File: config.mk
export PLATFORM = asap7
export DESIGN_NAME = multicycle_control_flat
export DESIGN_NICKNAME = d
export VERILOG_FILES = /design/src/rtl/multicycle_control_pkg.sv /design/src/rtl/multicycle_control_if.sv /design/src/rtl/multicycle_control_alu_control.sv /design/src/rtl/multicycle_control.sv /design/src/flat_wrapper.sv
export SDC_FILE = /design/constraint.sdc
export NUM_CORES = 1
export LEC_CHECK = 0
export ABC_AREA = 0
export BUFFER_PORTS_ARGS = -buffer_cell BUFx2_ASAP7_75t_R
export CORE_MARGIN = 1.2
export CORE_UTILIZATION = 30
export CORNER = TC
export CTS_CLUSTER_DIAMETER = 30
export DETAILED_ROUTE_END_ITERATION = 8
export SLEW_MARGIN = 20
export SYNTH_ARGS = -nofsm -noshare
export SYNTH_HDL_FRONTEND = slang
export SYNTH_SLANG_ARGS = --single-unit
File: constraint.sdc
# times in ps, capacitances in fF
create_clock -name clk -period 300 [get_ports clk]
set_input_delay 60 -clock clk [delete_from_list [all_inputs] [get_ports clk]]
set_output_delay 60 -clock clk [all_outputs]
set_load 2 [all_outputs]
File: src/rtl/multicycle_control_pkg.sv
// Shared encodings for the multi-cycle RV32I control unit: opcodes, ALU codes,
// FSM states, datapath mux selects and trap causes.
package riscv_ctrl_pkg;

  localparam logic [6:0] OP_R      = 7'b0110011;
  localparam logic [6:0] OP_I      = 7'b0010011;
  localparam logic [6:0] OP_LOAD   = 7'b0000011;
  localparam logic [6:0] OP_STORE  = 7'b0100011;
  localparam logic [6:0] OP_BRANCH = 7'b1100011;

  localparam logic [3:0] ALU_ADD  = 4'd0;
  localparam logic [3:0] ALU_SUB  = 4'd1;
  localparam logic [3:0] ALU_AND  = 4'd2;
  localparam logic [3:0] ALU_OR   = 4'd3;
  localparam logic [3:0] ALU_XOR  = 4'd4;
  localparam logic [3:0] ALU_SLL  = 4'd5;
  localparam logic [3:0] ALU_SRL  = 4'd6;
  localparam logic [3:0] ALU_SRA  = 4'd7;
  localparam logic [3:0] ALU_SLT  = 4'd8;
  localparam logic [3:0] ALU_SLTU = 4'd9;

  typedef enum logic [3:0] {
    FETCH, DECODE, EXEC_R, EXEC_I, MEM_ADDR, MEM_RD, MEM_WR,
    WB_ALU, WB_MEM, BRANCH, TRAP
  } state_e;

  localparam logic [1:0] SRC_A_PC    = 2'd0;
  localparam logic [1:0] SRC_A_OLDPC = 2'd1;
  localparam logic [1:0] SRC_A_RS1   = 2'd2;
  localparam logic [1:0] SRC_B_RS2   = 2'd0;
  localparam logic [1:0] SRC_B_FOUR  = 2'd1;
  localparam logic [1:0] SRC_B_IMM   = 2'd2;
  localparam logic       PC_SRC_ALU    = 1'b0;
  localparam logic       PC_SRC_ALUOUT = 1'b1;

  typedef enum logic [1:0] {
    CAUSE_NONE    = 2'd0,
    CAUSE_ILLEGAL = 2'd1,
    CAUSE_TIMEOUT = 2'd2
  } cause_e;

endpackage

File: src/rtl/multicycle_control_if.sv
// Control bundle between the multi-cycle controller (master) and the
// shared-ALU datapath / unified memory (slave).
interface multicycle_control_if #(
  parameter int ALUOP_W = 4
);
  logic [31:0]        instr;
  logic               mem_ready;
  logic               alu_zero;
  logic               mem_req;
  logic               mem_we;
  logic               mem_iord;
  logic               ir_write;
  logic               pc_write;
  logic               pc_src;
  logic [1:0]         alu_src_a;
  logic [1:0]         alu_src_b;
  logic [ALUOP_W-1:0] alu_op;
  logic               reg_write;
  logic               mem_to_reg;
  logic               instr_done;
  logic               fault;
  logic [1:0]         fault_cause;

  modport master (
    input  instr, mem_ready, alu_zero,
    output mem_req, mem_we, mem_iord, ir_write, pc_write, pc_src,
           alu_src_a, alu_src_b, alu_op, reg_write, mem_to_reg,
           instr_done, fault, fault_cause
  );

  modport slave (
    output instr, mem_ready, alu_zero,
    input  mem_req, mem_we, mem_iord, ir_write, pc_write, pc_src,
           alu_src_a, alu_src_b, alu_op, reg_write, mem_to_reg,
           instr_done, fault, fault_cause
  );
endinterface

File: src/rtl/multicycle_control_alu_control.sv
// Combinational funct3/funct7 decode into an ALU code plus an illegal flag,
// for register (R) and immediate (I) arithmetic classes.
module alu_control
  import riscv_ctrl_pkg::*;
(
  input  logic       is_rtype_i,
  input  logic [2:0] funct3_i,
  input  logic [6:0] funct7_i,
  output logic [3:0] alu_op_o,
  output logic       illegal_o
);

  // For I-type, funct7 is immediate bits and only matters for the shifts.
  always_comb begin
    alu_op_o  = ALU_ADD;
    illegal_o = 1'b0;
    case (funct3_i)
      3'b000:  alu_op_o = (is_rtype_i && funct7_i[5]) ? ALU_SUB : ALU_ADD;
      3'b001:  alu_op_o = ALU_SLL;
      3'b010:  alu_op_o = ALU_SLT;
      3'b011:  alu_op_o = ALU_SLTU;
      3'b100:  alu_op_o = ALU_XOR;
      3'b101:  alu_op_o = funct7_i[5] ? ALU_SRA : ALU_SRL;
      3'b110:  alu_op_o = ALU_OR;
      default: alu_op_o = ALU_AND;
    endcase
    if (is_rtype_i) begin
      illegal_o = !((funct7_i == 7'h00) ||
                    ((funct7_i == 7'h20) && ((funct3_i == 3'b000) || (funct3_i == 3'b101))));
    end else if (funct3_i == 3'b001) begin
      illegal_o = (funct7_i != 7'h00);
    end else if (funct3_i == 3'b101) begin
      illegal_o = (funct7_i != 7'h00) && (funct7_i != 7'h20);
    end
  end

endmodule

File: src/rtl/multicycle_control.sv
// Multi-cycle RV32I-subset controller: FSM, memory wait counter with timeout
// trap, and Moore/Mealy decode of datapath control signals.
module multicycle_control
  import riscv_ctrl_pkg::*;
#(
  parameter int ALUOP_W = 4,
  parameter int TIMEOUT = 15
) (
  input  logic                 clk,
  input  logic                 rst,
  multicycle_control_if.master bus
);

  localparam int CNT_W = $clog2(TIMEOUT + 1);

  state_e           state_q, state_d;
  logic [CNT_W-1:0] waitCnt_q, waitCnt_d;
  cause_e           cause_q, cause_d;

  logic [6:0] opcode;
  logic [2:0] funct3;
  logic [6:0] funct7;
  logic [3:0] aluCode;
  logic       aluIllegal;
  logic       illegalInstr;
  logic       isReq;
  logic       readyEff;
  logic       unusedInstrBits;

  assign opcode          = bus.instr[6:0];
  assign funct3          = bus.instr[14:12];
  assign funct7          = bus.instr[31:25];
  assign unusedInstrBits = ^{bus.instr[24:15], bus.instr[11:7]};
  assign isReq           = (state_q == FETCH) || (state_q == MEM_RD) || (state_q == MEM_WR);
  // Memory completions seen while reset is held must not fire write strobes.
  assign readyEff        = bus.mem_ready && !rst;

  alu_control u_alu_control (
    .is_rtype_i (opcode == OP_R),
    .funct3_i   (funct3),
    .funct7_i   (funct7),
    .alu_op_o   (aluCode),
    .illegal_o  (aluIllegal)
  );

  always_comb begin
    case (opcode)
      OP_R, OP_I:         illegalInstr = aluIllegal;
      OP_LOAD, OP_STORE:  illegalInstr = (funct3 != 3'b010);
      OP_BRANCH:          illegalInstr = (funct3[2:1] != 2'b00);
      default:            illegalInstr = 1'b1;
    endcase
  end

  always_comb begin
    state_d   = state_q;
    waitCnt_d = '0;
    cause_d   = cause_q;
    if (isReq && !bus.mem_ready) begin
      if (waitCnt_q == CNT_W'(TIMEOUT)) begin
        state_d = TRAP;
        cause_d = CAUSE_TIMEOUT;
      end else begin
        waitCnt_d = waitCnt_q + CNT_W'(1);
      end
    end else begin
      case (state_q)
        FETCH:  state_d = DECODE;
        DECODE: begin
          if (illegalInstr) begin
            state_d = TRAP;
            cause_d = CAUSE_ILLEGAL;
          end else begin
            case (opcode)
              OP_R:              state_d = EXEC_R;
              OP_I:              state_d = EXEC_I;
              OP_LOAD, OP_STORE: state_d = MEM_ADDR;
              default:           state_d = BRANCH;
            endcase
          end
        end
        EXEC_R, EXEC_I: state_d = WB_ALU;
        MEM_ADDR:       state_d = (opcode == OP_LOAD) ? MEM_RD : MEM_WR;
        MEM_RD:         state_d = WB_MEM;
        TRAP:           state_d = TRAP;
        default:        state_d = FETCH;
      endcase
    end
  end

  always_ff @(posedge clk or posedge rst) begin
    if (rst) begin
      state_q   <= FETCH;
      waitCnt_q <= '0;
      cause_q   <= CAUSE_NONE;
    end else begin
      state_q   <= state_d;
      waitCnt_q <= waitCnt_d;
      cause_q   <= cause_d;
    end
  end

  always_comb begin
    bus.mem_req     = 1'b0;
    bus.mem_we      = 1'b0;
    bus.mem_iord    = 1'b0;
    bus.ir_write    = 1'b0;
    bus.pc_write    = 1'b0;
    bus.pc_src      = PC_SRC_ALU;
    bus.alu_src_a   = SRC_A_PC;
    bus.alu_src_b   = SRC_B_RS2;
    bus.alu_op      = ALUOP_W'(ALU_ADD);
    bus.reg_write   = 1'b0;
    bus.mem_to_reg  = 1'b0;
    bus.instr_done  = 1'b0;
    bus.fault       = (state_q == TRAP);
    bus.fault_cause = cause_q;
    case (state_q)
      FETCH: begin
        bus.mem_req   = 1'b1;
        bus.alu_src_b = SRC_B_FOUR;
        bus.ir_write  = readyEff;
        bus.pc_write  = readyEff;
      end
      DECODE: begin
        bus.alu_src_a = SRC_A_OLDPC;
        bus.alu_src_b = SRC_B_IMM;
      end
      EXEC_R: begin
        bus.alu_src_a = SRC_A_RS1;
        bus.alu_op    = ALUOP_W'(aluCode);
      end
      EXEC_I: begin
        bus.alu_src_a = SRC_A_RS1;
        bus.alu_src_b = SRC_B_IMM;
        bus.alu_op    = ALUOP_W'(aluCode);
      end
      MEM_ADDR: begin
        bus.alu_src_a = SRC_A_RS1;
        bus.alu_src_b = SRC_B_IMM;
      end
      MEM_RD: begin
        bus.mem_req  = 1'b1;
        bus.mem_iord = 1'b1;
      end
      MEM_WR: begin
        bus.mem_req    = 1'b1;
        bus.mem_we     = 1'b1;
        bus.mem_iord   = 1'b1;
        bus.instr_done = readyEff;
      end
      WB_ALU: begin
        bus.reg_write  = 1'b1;
        bus.instr_done = 1'b1;
      end
      WB_MEM: begin
        bus.reg_write  = 1'b1;
        bus.mem_to_reg = 1'b1;
        bus.instr_done = 1'b1;
      end
      BRANCH: begin
        bus.alu_src_a  = SRC_A_RS1;
        bus.alu_op     = ALUOP_W'(ALU_SUB);
        bus.pc_src     = PC_SRC_ALUOUT;
        bus.pc_write   = ((funct3 == 3'b000) && bus.alu_zero) ||
                         ((funct3 == 3'b001) && !bus.alu_zero);
        bus.instr_done = 1'b1;
      end
      default: ;
    endcase
  end

endmodule

File: src/flat_wrapper.sv
// flat-port wrapper written by rule: the top's interface ports become plain ports
module multicycle_control_flat import riscv_ctrl_pkg::*;
#(
  parameter int ALUOP_W = 4,
  parameter int TIMEOUT = 15
)
  (clk, rst, bus_instr, bus_mem_ready, bus_alu_zero, bus_mem_req, bus_mem_we, bus_mem_iord, bus_ir_write, bus_pc_write, bus_pc_src, bus_alu_src_a, bus_alu_src_b, bus_alu_op, bus_reg_write, bus_mem_to_reg, bus_instr_done, bus_fault, bus_fault_cause);
  multicycle_control_if #(.ALUOP_W(ALUOP_W)) bus_i ();
  input  logic clk;
  input  logic rst;
  input wire logic [$bits(bus_i.instr)-1:0] bus_instr;
  input wire logic [$bits(bus_i.mem_ready)-1:0] bus_mem_ready;
  input wire logic [$bits(bus_i.alu_zero)-1:0] bus_alu_zero;
  output wire logic [$bits(bus_i.mem_req)-1:0] bus_mem_req;
  output wire logic [$bits(bus_i.mem_we)-1:0] bus_mem_we;
  output wire logic [$bits(bus_i.mem_iord)-1:0] bus_mem_iord;
  output wire logic [$bits(bus_i.ir_write)-1:0] bus_ir_write;
  output wire logic [$bits(bus_i.pc_write)-1:0] bus_pc_write;
  output wire logic [$bits(bus_i.pc_src)-1:0] bus_pc_src;
  output wire logic [$bits(bus_i.alu_src_a)-1:0] bus_alu_src_a;
  output wire logic [$bits(bus_i.alu_src_b)-1:0] bus_alu_src_b;
  output wire logic [$bits(bus_i.alu_op)-1:0] bus_alu_op;
  output wire logic [$bits(bus_i.reg_write)-1:0] bus_reg_write;
  output wire logic [$bits(bus_i.mem_to_reg)-1:0] bus_mem_to_reg;
  output wire logic [$bits(bus_i.instr_done)-1:0] bus_instr_done;
  output wire logic [$bits(bus_i.fault)-1:0] bus_fault;
  output wire logic [$bits(bus_i.fault_cause)-1:0] bus_fault_cause;
  assign bus_i.instr = bus_instr;
  assign bus_i.mem_ready = bus_mem_ready;
  assign bus_i.alu_zero = bus_alu_zero;
  assign bus_mem_req = bus_i.mem_req;
  assign bus_mem_we = bus_i.mem_we;
  assign bus_mem_iord = bus_i.mem_iord;
  assign bus_ir_write = bus_i.ir_write;
  assign bus_pc_write = bus_i.pc_write;
  assign bus_pc_src = bus_i.pc_src;
  assign bus_alu_src_a = bus_i.alu_src_a;
  assign bus_alu_src_b = bus_i.alu_src_b;
  assign bus_alu_op = bus_i.alu_op;
  assign bus_reg_write = bus_i.reg_write;
  assign bus_mem_to_reg = bus_i.mem_to_reg;
  assign bus_instr_done = bus_i.instr_done;
  assign bus_fault = bus_i.fault;
  assign bus_fault_cause = bus_i.fault_cause;
  multicycle_control #(.ALUOP_W(ALUOP_W), .TIMEOUT(TIMEOUT)) u_core (.clk(clk), .rst(rst), .bus(bus_i));
endmodule
File: asap7_excerpts/config.mk
# Some lines of asap7/config.mk
# The design's config.mk overrides what is set with ?=.
export DONT_USE_CELLS          = *x1p*_ASAP7* *xp*_ASAP7*
export DONT_USE_CELLS          += SDF* ICG*
export IO_PLACER_H             ?= M4
export IO_PLACER_V             ?= M5
export PLACE_DENSITY ?= 0.60
export MIN_ROUTING_LAYER       ?= M2
export MIN_CLK_ROUTING_LAYER   ?= M4
export MAX_ROUTING_LAYER       ?= M7
File: asap7_excerpts/tech.lef
# Some lines of asap7/lef/asap7_tech_1x_201209.lef
LAYER M2
  TYPE ROUTING ;
  DIRECTION HORIZONTAL ;
  WIDTH 0.018 ;
  PITCH 0.045 0.036 ;
END M2
LAYER M3
  TYPE ROUTING ;
  DIRECTION VERTICAL ;
  PITCH 0.036 ;
  WIDTH 0.018 ;
END M3
LAYER M4
  TYPE ROUTING ;
  DIRECTION HORIZONTAL ;
  PITCH 0.048 ;
  WIDTH 0.024 ;
END M4
LAYER M5
  TYPE ROUTING ;
  DIRECTION VERTICAL ;
  PITCH 0.048 ;
  WIDTH 0.024 ;
END M5
LAYER M6
  TYPE ROUTING ;
  DIRECTION HORIZONTAL ;
  PITCH 0.064 ;
  WIDTH 0.032 ;
END M6
LAYER M7
  TYPE ROUTING ;
  DIRECTION VERTICAL ;
  PITCH 0.064 ;
  WIDTH 0.032 ;
  TYPE ROUTING ;
  DIRECTION VERTICAL ;
END M7
# Some lines of asap7/lef/asap7sc7p5t_28_R_1x_220121a.lef
SITE asap7sc7p5t
  CLASS CORE ;
  SIZE 0.054 BY 0.270 ;
END asap7sc7p5t
File: asap7_excerpts/setRC.tcl
# Some lines of asap7/setRC.tcl
# Resistance in kohm and capacitance in fF, per um of wire. Final timing uses extracted values instead.
set_layer_rc -layer M2 -resistance 4.62311E-02 -capacitance 1.84542E-01
set_layer_rc -layer M3 -resistance 3.63251E-02 -capacitance 1.53955E-01
set_layer_rc -layer M4 -resistance 2.03083E-02 -capacitance 1.89434E-01
set_layer_rc -layer M5 -resistance 1.93005E-02 -capacitance 1.71593E-01
set_layer_rc -layer M6 -resistance 1.18619E-02 -capacitance 1.76146E-01
set_layer_rc -layer M7 -resistance 1.25311E-02 -capacitance 1.47030E-01
set_wire_rc -signal -resistance 3.23151E-02 -capacitance 1.73323E-01
set_wire_rc -clock -resistance 5.13971E-02 -capacitance 1.44549E-01
File: asap7_excerpts/cells.lib
/* An excerpt, not the whole library; the values are those that the flow read. It holds, for a
   selection of cell families, the type with the most instances after synthesis. It also covers part
   of the worst setup path after synthesis. Delay tables are given for some arcs of that path, cut
   to the rows and columns near its slews and loads. Further tables are examples, with their first
   few index points only. All files have the units and conditions of the first. Other cells,
   attributes and tables are omitted. */
/* asap7/lib/NLDM/asap7sc7p5t_AO_RVT_TT_nldm_211120.lib.gz */
library (asap7sc7p5t_AO_RVT_TT_nldm_211120) {
  delay_model : table_lookup;
  capacitive_load_unit (1,ff);
  leakage_power_unit : "1pW";
  time_unit : "1ps";
  voltage_unit : "1V";
  input_threshold_pct_fall : 50;
  input_threshold_pct_rise : 50;
  nom_temperature : 25;
  nom_voltage : 0.7;
  output_threshold_pct_fall : 50;
  output_threshold_pct_rise : 50;
  slew_lower_threshold_pct_fall : 10;
  slew_lower_threshold_pct_rise : 10;
  slew_upper_threshold_pct_fall : 90;
  slew_upper_threshold_pct_rise : 90;
  operating_conditions (PVT_0P7V_25C) {
    process : 1;
    temperature : 25;
    voltage : 0.7;
  }
  cell (AO21x1_ASAP7_75t_R) {
    area : 0.08748;
    leakage_power () {
      value : 121.333;
    }
    pin (Y) {
      direction : output;
      function : "(A1 * A2) + (B)";
      max_capacitance : 46.08;
    }
    pin (A1) {
      direction : input;
      capacitance : 0.556025;
    }
    pin (A2) {
      direction : input;
      capacitance : 0.57002;
    }
    pin (B) {
      direction : input;
      capacitance : 0.570737;
    }
  }
}
/* asap7/lib/NLDM/asap7sc7p5t_INVBUF_RVT_TT_nldm_220122.lib.gz */
library (asap7sc7p5t_INVBUF_RVT_TT_nldm_211120) {
  lu_table_template (delay_template_7x7_x1) {
    variable_1 : input_net_transition;
    variable_2 : total_output_net_capacitance;
  }
  cell (BUFx3_ASAP7_75t_R) {
    area : 0.08748;
    pin (Y) {
      direction : output;
      function : "A";
      max_capacitance : 92.16;
      timing () {
        related_pin : "A";
        timing_sense : positive_unate;
        timing_type : combinational;
        cell_rise (delay_template_7x7_x1) {
          index_1 ("20, 40, 80");
          index_2 ("5.76, 11.52");
          values ( \
            "26.961, 34.7612", \
            "32.3295, 40.228", \
            "39.5581, 47.4627" \
          );
        }
      }
    }
    pin (A) {
      direction : input;
      capacitance : 0.62959;
    }
  }
  cell (INVx1_ASAP7_75t_R) {
    area : 0.04374;
    leakage_power () {
      value : 51.1588;
    }
    pin (Y) {
      direction : output;
      function : "!A";
      max_capacitance : 46.08;
      timing () {
        related_pin : "A";
        timing_sense : negative_unate;
        timing_type : combinational;
        cell_fall (delay_template_7x7_x1) {
          index_1 ("20, 40");
          index_2 ("0.72, 1.44");
          values ( \
            "10.1061, 13.3743", \
            "13.269, 17.8226" \
          );
        }
      }
    }
    pin (A) {
      direction : input;
      capacitance : 0.619928;
    }
  }
}
/* asap7/lib/NLDM/asap7sc7p5t_SEQ_RVT_TT_nldm_220123.lib */
library (asap7sc7p5t_SEQ_RVT_TT_nldm_220123) {
  lu_table_template (delay_template_7x7) {
    variable_1 : input_net_transition;
    variable_2 : total_output_net_capacitance;
  }
  power_lut_template (passive_power_template_7x1) {
    variable_1 : input_transition_time;
  }
  cell (DFFASRHQNx1_ASAP7_75t_R) {
    area : 0.37908;
    leakage_power () {
      value : 288.555;
    }
    pin (QN) {
      direction : output;
      function : "IQN";
      max_capacitance : 46.08;
      timing () {
        related_pin : "CLK";
        timing_sense : non_unate;
        timing_type : rising_edge;
        cell_rise (delay_template_7x7) {
          index_1 ("5, 10");
          index_2 ("1.44, 2.88, 5.76");
          values ( \
            "56.4726, 65.0016, 79.1087", \
            "58.1956, 66.7304, 80.8384" \
          );
        }
      }
    }
    pin (CLK) {
      direction : input;
      capacitance : 0.462899;
      internal_power () {
        when : "(!D * !RESETN * !SETN * !QN)";
        rise_power (passive_power_template_7x1) {
          index_1 ("5, 10");
          values ( \
            "0.267014, 0.264108" \
          );
        }
      }
    }
    pin (D) {
      direction : input;
      capacitance : 0.561679;
    }
    pin (RESETN) {
      direction : input;
      capacitance : 0.73979;
    }
    pin (SETN) {
      direction : input;
      capacitance : 1.07945;
    }
    ff (IQN,IQNN) {
      clear : "!SETN";
      clocked_on : "CLK";
      next_state : "!D";
      preset : "!RESETN";
    }
  }
}
/* asap7/lib/NLDM/asap7sc7p5t_SIMPLE_RVT_TT_nldm_211120.lib.gz */
library (asap7sc7p5t_SIMPLE_RVT_TT_nldm_211120) {
  lu_table_template (delay_template_7x7_x1) {
    variable_1 : input_net_transition;
    variable_2 : total_output_net_capacitance;
  }
  cell (AND2x2_ASAP7_75t_R) {
    area : 0.08748;
    pin (Y) {
      direction : output;
      function : "(A * B)";
      max_capacitance : 92.16;
      timing () {
        related_pin : "B";
        timing_sense : positive_unate;
        timing_type : combinational;
        cell_fall (delay_template_7x7_x1) {
          index_1 ("10, 20");
          index_2 ("1.44, 2.88");
          values ( \
            "20.6979, 23.8095", \
            "24.3725, 27.4639" \
          );
        }
      }
    }
    pin (A) {
      direction : input;
      capacitance : 0.483326;
    }
    pin (B) {
      direction : input;
      capacitance : 0.526322;
    }
  }
  cell (AND3x1_ASAP7_75t_R) {
    area : 0.08748;
    leakage_power () {
      value : 100.76;
    }
    pin (Y) {
      direction : output;
      function : "(A * B * C)";
      max_capacitance : 46.08;
    }
    pin (A) {
      direction : input;
      capacitance : 0.589755;
    }
    pin (B) {
      direction : input;
      capacitance : 0.553015;
    }
    pin (C) {
      direction : input;
      capacitance : 0.55229;
    }
  }
  cell (OR3x1_ASAP7_75t_R) {
    area : 0.08748;
    leakage_power () {
      value : 98.7865;
    }
    pin (Y) {
      direction : output;
      function : "(A) + (B) + (C)";
      max_capacitance : 46.08;
    }
    pin (A) {
      direction : input;
      capacitance : 0.591509;
    }
    pin (B) {
      direction : input;
      capacitance : 0.553062;
    }
    pin (C) {
      direction : input;
      capacitance : 0.553348;
    }
  }
}
* After elaboration in Yosys (flattened, before gate mapping)
Index checks and enable logic that the tools add are counted.
Widths: inputs -> output; s select.
** Storage, ports and cells
- Logic and storage cells :: 94
- Input bits :: 36
- Register bits :: 10
** Cells by class
- Equal/unequal tests :: 26
- $add $sub $neg :: 1
- Muxes and demuxes :: 31
- Reductions and logical operators :: 33
** Operator list (count)
- $pmux 4 s7 :: 1
- $pmux 4 s6 :: 1
- $eq 7x6->1 const B :: 3
- $mux 4 :: 5
- $eq 4x3->1 const B :: 4
- $eq 4x4->1 const B :: 4
- $mux 1 :: 12
- $pmux 4 s3 :: 1
- $mux 2 :: 5
- $reduce_or 2->1 :: 5
- $eq 3x3->1 const B :: 3
- $reduce_or 3->1 :: 3
- $eq 4x2->1 const B :: 2
- $pmux 2 s2 :: 2
- $pmux 4 s2 :: 1
- $eq 7x2->1 const B :: 1
- $eq 7x5->1 const B :: 1
- $eq 7x7->1 const B :: 1
- $logic_and 1x1->1 :: 7
- $logic_not 7->1 :: 1
- $ne 7x6->1 const B :: 1
- $reduce_bool 7->1 :: 1
- $eq 3x2->1 const B :: 2
- $reduce_bool 2->1 :: 3
- other kinds (13) :: 21

* Longest topological paths before layout
- Depth in word-level cells :: 10
- Mapped depth :: 7
- Depth with buffers taken out :: 5

* Modules after synthesis
From an unflattened synthesis, not the netlist that was laid out.
** Second synthesis, totals
- Cell total of the unflattened synthesis :: 132
- Area total of the unflattened synthesis :: 14.872 um^2
** Modules (own cells, without submodules)
- multicycle_control :: cells each 115, times used 1, area an instance 13.384 um^2
- alu_control :: cells each 17, times used 1, area an instance 1.487 um^2

* Least setup slack after synthesis
Ideal clock, no wire load.
- Path kind :: register to output
- From :: register u_core.state_q[2]
- To :: output port bus_instr_done
- Cell stages (with the launch flop) :: 7
- Data arrival time :: 204.9 ps
- Data required time :: 240.0 ps
- Path slack :: 35.1 ps
- Cell sequence :: DFFASRHQNx1 > BUFx3 > INVx1 > AND2x2 > AND2x2 > AND3x1 > OR3x1
** Between the ends
- Cells in the longest elaborated chain, start to end :: 3
- Elaborated cells between the ends (all ways) :: 6
- Classes of those cells :: eq/ne (4); mux (1); reduce/logical (1)
** RTL lines
- start, declared :: RTL line multicycle_control.sv:16 : state_e state_q, state_d;
- start signal, assigned :: RTL line multicycle_control.sv:97 : state_q <= state_d;
- $eq 4x3->1 or $eq 4x4->1 (tied branches) :: RTL line multicycle_control.sv:118 : case (state_q)
- $reduce_or 3->1 (no source line)
- $pmux 1 s2 * :: RTL line multicycle_control.sv:118
- end, declared :: RTL line flat_wrapper.sv:25 : output wire logic [$bits(bus_i.instr_done)-1:0] bus_instr_done;
Mark *: on every way between the ends. The rest lies on a longest branch, timed or not.

* Worst setup path in the final report
- From :: register u_core.state_q[0]
- To :: output port bus_instr_done
Same word-level chain as after synthesis.

* The excerpt's cells in the synthesized netlist
** Cells by type
- INVx1 :: count 15, area of all instances 0.656 um^2
- AND3x1 :: count 12, area of all instances 1.050 um^2
- DFFASRHQNx1 :: count 10, area of all instances 3.791 um^2
- AND2x2 :: count 10, area of all instances 0.875 um^2
- AO21x1 :: count 9, area of all instances 0.787 um^2
- OR3x1 :: count 9, area of all instances 0.787 um^2
- BUFx3 :: count 2, area of all instances 0.175 um^2
- other types (26) :: count 61, area of all instances 7.042 um^2
- total :: count 128, area of all instances 15.163 um^2

* Slew, load and delay along the worst setup path after synthesis
Ideal clock, no wire load.
** Start of the path
- Path kind :: register to output
- Launch clock arrival :: 0.0 ps
** Arc by arc
- DFFASRHQNx1 :: pins CLK -> QN, edge in and out rise -> rise, input slew 0.0 ps, fanout 3, load capacitance 2.17 fF, arc delay 59.1 ps, output arrival 59.1 ps
- BUFx3 :: pins A -> Y, edge in and out rise -> rise, input slew 32.9 ps, fanout 10, load capacitance 5.99 fF, arc delay 30.7 ps, output arrival 89.8 ps
- INVx1 :: pins A -> Y, edge in and out rise -> fall, input slew 22.1 ps, fanout 2, load capacitance 1.09 fF, arc delay 12.2 ps, output arrival 102.0 ps
- AND2x2 :: pins B -> Y, edge in and out fall -> fall, input slew 13.0 ps, fanout 5, load capacitance 2.71 fF, arc delay 24.5 ps, output arrival 126.5 ps
- AND2x2 :: pins A -> Y, edge in and out fall -> fall, input slew 15.0 ps, fanout 2, load capacitance 2.54 fF, arc delay 26.0 ps, output arrival 152.5 ps
- AND3x1 :: pins C -> Y, edge in and out fall -> fall, input slew 13.6 ps, fanout 1, load capacitance 0.55 fF, arc delay 17.7 ps, output arrival 170.2 ps
- OR3x1 :: pins C -> Y, edge in and out fall -> fall, input slew 8.7 ps, fanout 1, load capacitance 2.00 fF, arc delay 34.7 ps, output arrival 204.9 ps
** End of the path
- Data arrival time :: 204.9 ps
- Data required time :: 240.0 ps
- Path slack :: 35.1 ps

==> impl_summary.log <==
INFO  metric worst_path_arrival = 248 ps
INFO  metric max_freq = 3250 MHz
INFO  metric drt_pass1_iterations = 3
INFO  metric drt_initial_violations = 29
INFO  metric via_count = 1503
INFO  metric fillers = 281
INFO  metric area.growth.synth_to_final = 52.4%
INFO  metric die_outline_width = 9.51 um
INFO  metric asyncSetResetFlopFracSynth = 1.00
INFO  metric diodes = 0
INFO  metric tritoncts_clock_tree = built
INFO  metric status = finished with violations
INFO  metric timing.critical_path.required = 240 ps
INFO  metric yosys_most_used_dff = DFFASRHQNx1
INFO  metric post-synth-top-count-cell = INVx1
INFO  metric final-seq-area = 3.79 um2
INFO  metric fin_ws = -7.71 ps
INFO  metric core_area = 47.4 um2
INFO  metric relSlewSlack = 0.815
INFO  metric cts-buffers-inserted = 3
INFO  metric finalClockSkew = 2.56 ps
INFO  metric worstSetupStartpointType = register
INFO  metric grt_util_all_layers = 0.0566
INFO  metric hold_path.class = input port to asynchronous set/reset pin
INFO  metric placement.io_buffers = 40
INFO  metric timing_worst_setup_path_type = register to output pin
INFO  metric placement.setup.worst_slack = 9.91 ps
INFO  metric setup.worst_path.end_class = output pin
INFO  metric die_y = 9.51 um
INFO  metric share_clk_of_total_power = 0.082
INFO  metric fraction_of_layout_instances_using_a_drive_strength_above_1 = 0.495
INFO  metric finalNetCount = 239
INFO  metric post_synthesis_sequential_area_ratio = 0.250
INFO  metric multiInputGateArea = 10.4 um2
INFO  metric synth.avg_cell_area = 0.118 um2
INFO  metric first_pass_grt_wire_length = 660 um
INFO  metric global_route.overflow_total = 0
INFO  metric initial_utilization = 0.320
INFO  metric clkLatencyLatePin = 40 ps
INFO  metric io-pin-count = 56
INFO  metric post_drt_wl_per_cell = 1.65 um
INFO  metric syn_inst = 128
INFO  metric cts_htree_levels = 1
INFO  metric max-vdd-ir-drop = 0.00262 V
INFO  metric cts-hold-fix-buffers = 0
INFO  metric failed_checks = setup timing
INFO  metric timing_hold_violations_final = 0
INFO  metric netlist_area = 15.2 um2
INFO  metric gate_power_share = 0.775
INFO  metric final_core_util = 0.488
INFO  metric drtAntennaViolNets = 0
INFO  metric timing.final.max_slew_violations = 0
INFO  metric internal_portion_of_total_power = 254 uW
INFO  metric avgViaCountPerCell = 5.96
INFO  metric seq_power_share = 0.144
INFO  metric synth_commonest_cells = 15 x INVx1, 12 x AND3x1, 10 x AND2x2, 10 x DFFASRHQNx1
INFO  metric synthesis.yosys.warnings = 1
INFO  metric grt_setup_unrepaired = true
INFO  metric synth.lib_cells_used.distinct = 33
INFO  metric static_leakage = 0.0202 uW
INFO  metric max_cap_viol_count = 0
INFO  metric pwr_density_cell = 18400 mW/mm2
INFO  metric grt_pass1_vias = 1451
INFO  metric timing_worst_slew_pin_value = 59.2 ps
INFO  metric post-synth-top-area-fraction = 0.250
INFO  metric highest_fanout_seen_on_the_critical_path = 5
INFO  metric cts_sinks = 10
INFO  metric synth_top_area_cell = DFFASRHQNx1
INFO  metric totalWireLength = 415 um
INFO  metric fp.dieArea = 90.4 um2
INFO  metric swShare = 0.403
INFO  metric ctsRootBufferMaster = BUFx2
INFO  metric post-route-drc-count = 0
INFO  metric final-setup-viol-count = 4
INFO  metric min_period = 308 ps
INFO  metric finalWeightedCongestion = 0.510
INFO  metric rows = 25
INFO  metric netlist_top_cells_area = DFFASRHQNx1 25%, AND3x1 6.9%, AND2x2 5.8%, AO21x1 5.2%, OR3x1 5.2%
INFO  metric maximum_number_of_pins_on_one_net_before_global_route_repair = 11
INFO  metric p_sw = 171 uW
INFO  metric synth-seq-cells = 10
INFO  metric cts.path.max_buffers = 2
INFO  metric post-dp-hpwl = 333 um
INFO  metric clkSlewWorstSetupHoldPaths = 20 ps
INFO  metric final.period_utilization = 1.03
critical path, cell delays in order, from the launching register on:
cell and delay [ps]:
DFFASRHQNx1 82, BUFx3 32, AND4x1 19, AO21x1 25, OR3x1 30, BUFx3 20
stage by stage:
step | TNS (ps) | area [um2] | power [uW] | hold slack [ps] | instances
6_report | -17.7 | 23.1 | 425 | 43.3 | 252
5_1_grt | -78.0 | 23.1 | 441 | 46.3 | 252
4_1_cts | -19.7 | 22.3 | 397 | 44.5 | 248
3_5_place_dp | 0 | 20.0 | 297 | 61.8 | 228
3_3_place_gp | 0 | 20.0 | 294 | 62.7 | 228
2_1_floorplan | 0 | 15.6 | 237 | 59.4 | 137
power by group through the flow:
stage / Sequential (uW) / Clock (uW) / Combinational (uW)
floorplan: 58.0 / 0 / 179
global placement: 67.0 / 0 / 227
detailed placement: 67.8 / 0 / 229
CTS: 60.7 / 34.8 / 302
global route: 61.9 / 36.2 / 343
finish: 61.0 / 34.7 / 329
worst paths after layout:
check                                          start                        end  slack (ps)  cells past startpoint
max                                u_core.state_q[0]             bus_instr_done          -8                      5
min                                              rst          u_core.state_q[1]          43                      3
max reg2reg                        u_core.state_q[2]          u_core.state_q[3]           9                      6
min reg2reg                u_core.bus.fault_cause[1]  u_core.bus.fault_cause[1]          62                      1
max in group asynchronous                        rst        u_core.waitCnt_q[3]         238                      3
min in group clk                        bus_instr[6]          u_core.state_q[2]          57                      3
flip-flops by register name (all words and copies together) (netlist names):
register / count
u_core.bus.fault_cause: 2
u_core.state_q: 4
u_core.waitCnt_q: 4
metal layers:
metal	GRT usage	wire length (um)	vias up
M7	0	0	-
M6	0	0	0
M5	0.0142	12	0
M4	0.0279	44	16
M3	0.116	206	80
M2	0.116	152	803
M1	-	-	604
cell type report:
type,count,share of cell area
clock buffer,4,0.0170
tap,50,0.0631
timing repair buffer,67,0.255
sequential,10,0.164
tie,10,0.0189
multi-input combinational,95,0.449
inverter,16,0.0328
placed cells by master, fill, tap and decap left out, types with 8 or more instances in the layout:
cell type,Yosys,routed
DFFASRHQNx1,10,10
INVx1,15,13
AND2x2,10,8
BUFx3,2,29
BUFx6f,1,8
OR3x1,9,9
AND3x1,12,11
TIEHIx1,1,10
AO21x1,9,9
BUFx2,2,33
logic make-up after synthesis:
group | after synthesis | share of synthesized area
AOI/OAI and AO/OA | 29 | 0.228
buffers and inverters | 22 | 0.0865
DFF | 10 | 0.250
xor gates and xnor gates | 4 | 0.0433
other | 1 | 0.00288
and+or+nand+nor | 62 | 0.389
what timing repair did:
action	4_1_cts	5_1_grt
gates resized for setup	12	12
setup endpoints to repair	12	12
pin swaps	7	10
setup buffers	16	4
Power figures use the tool's default switching activity.
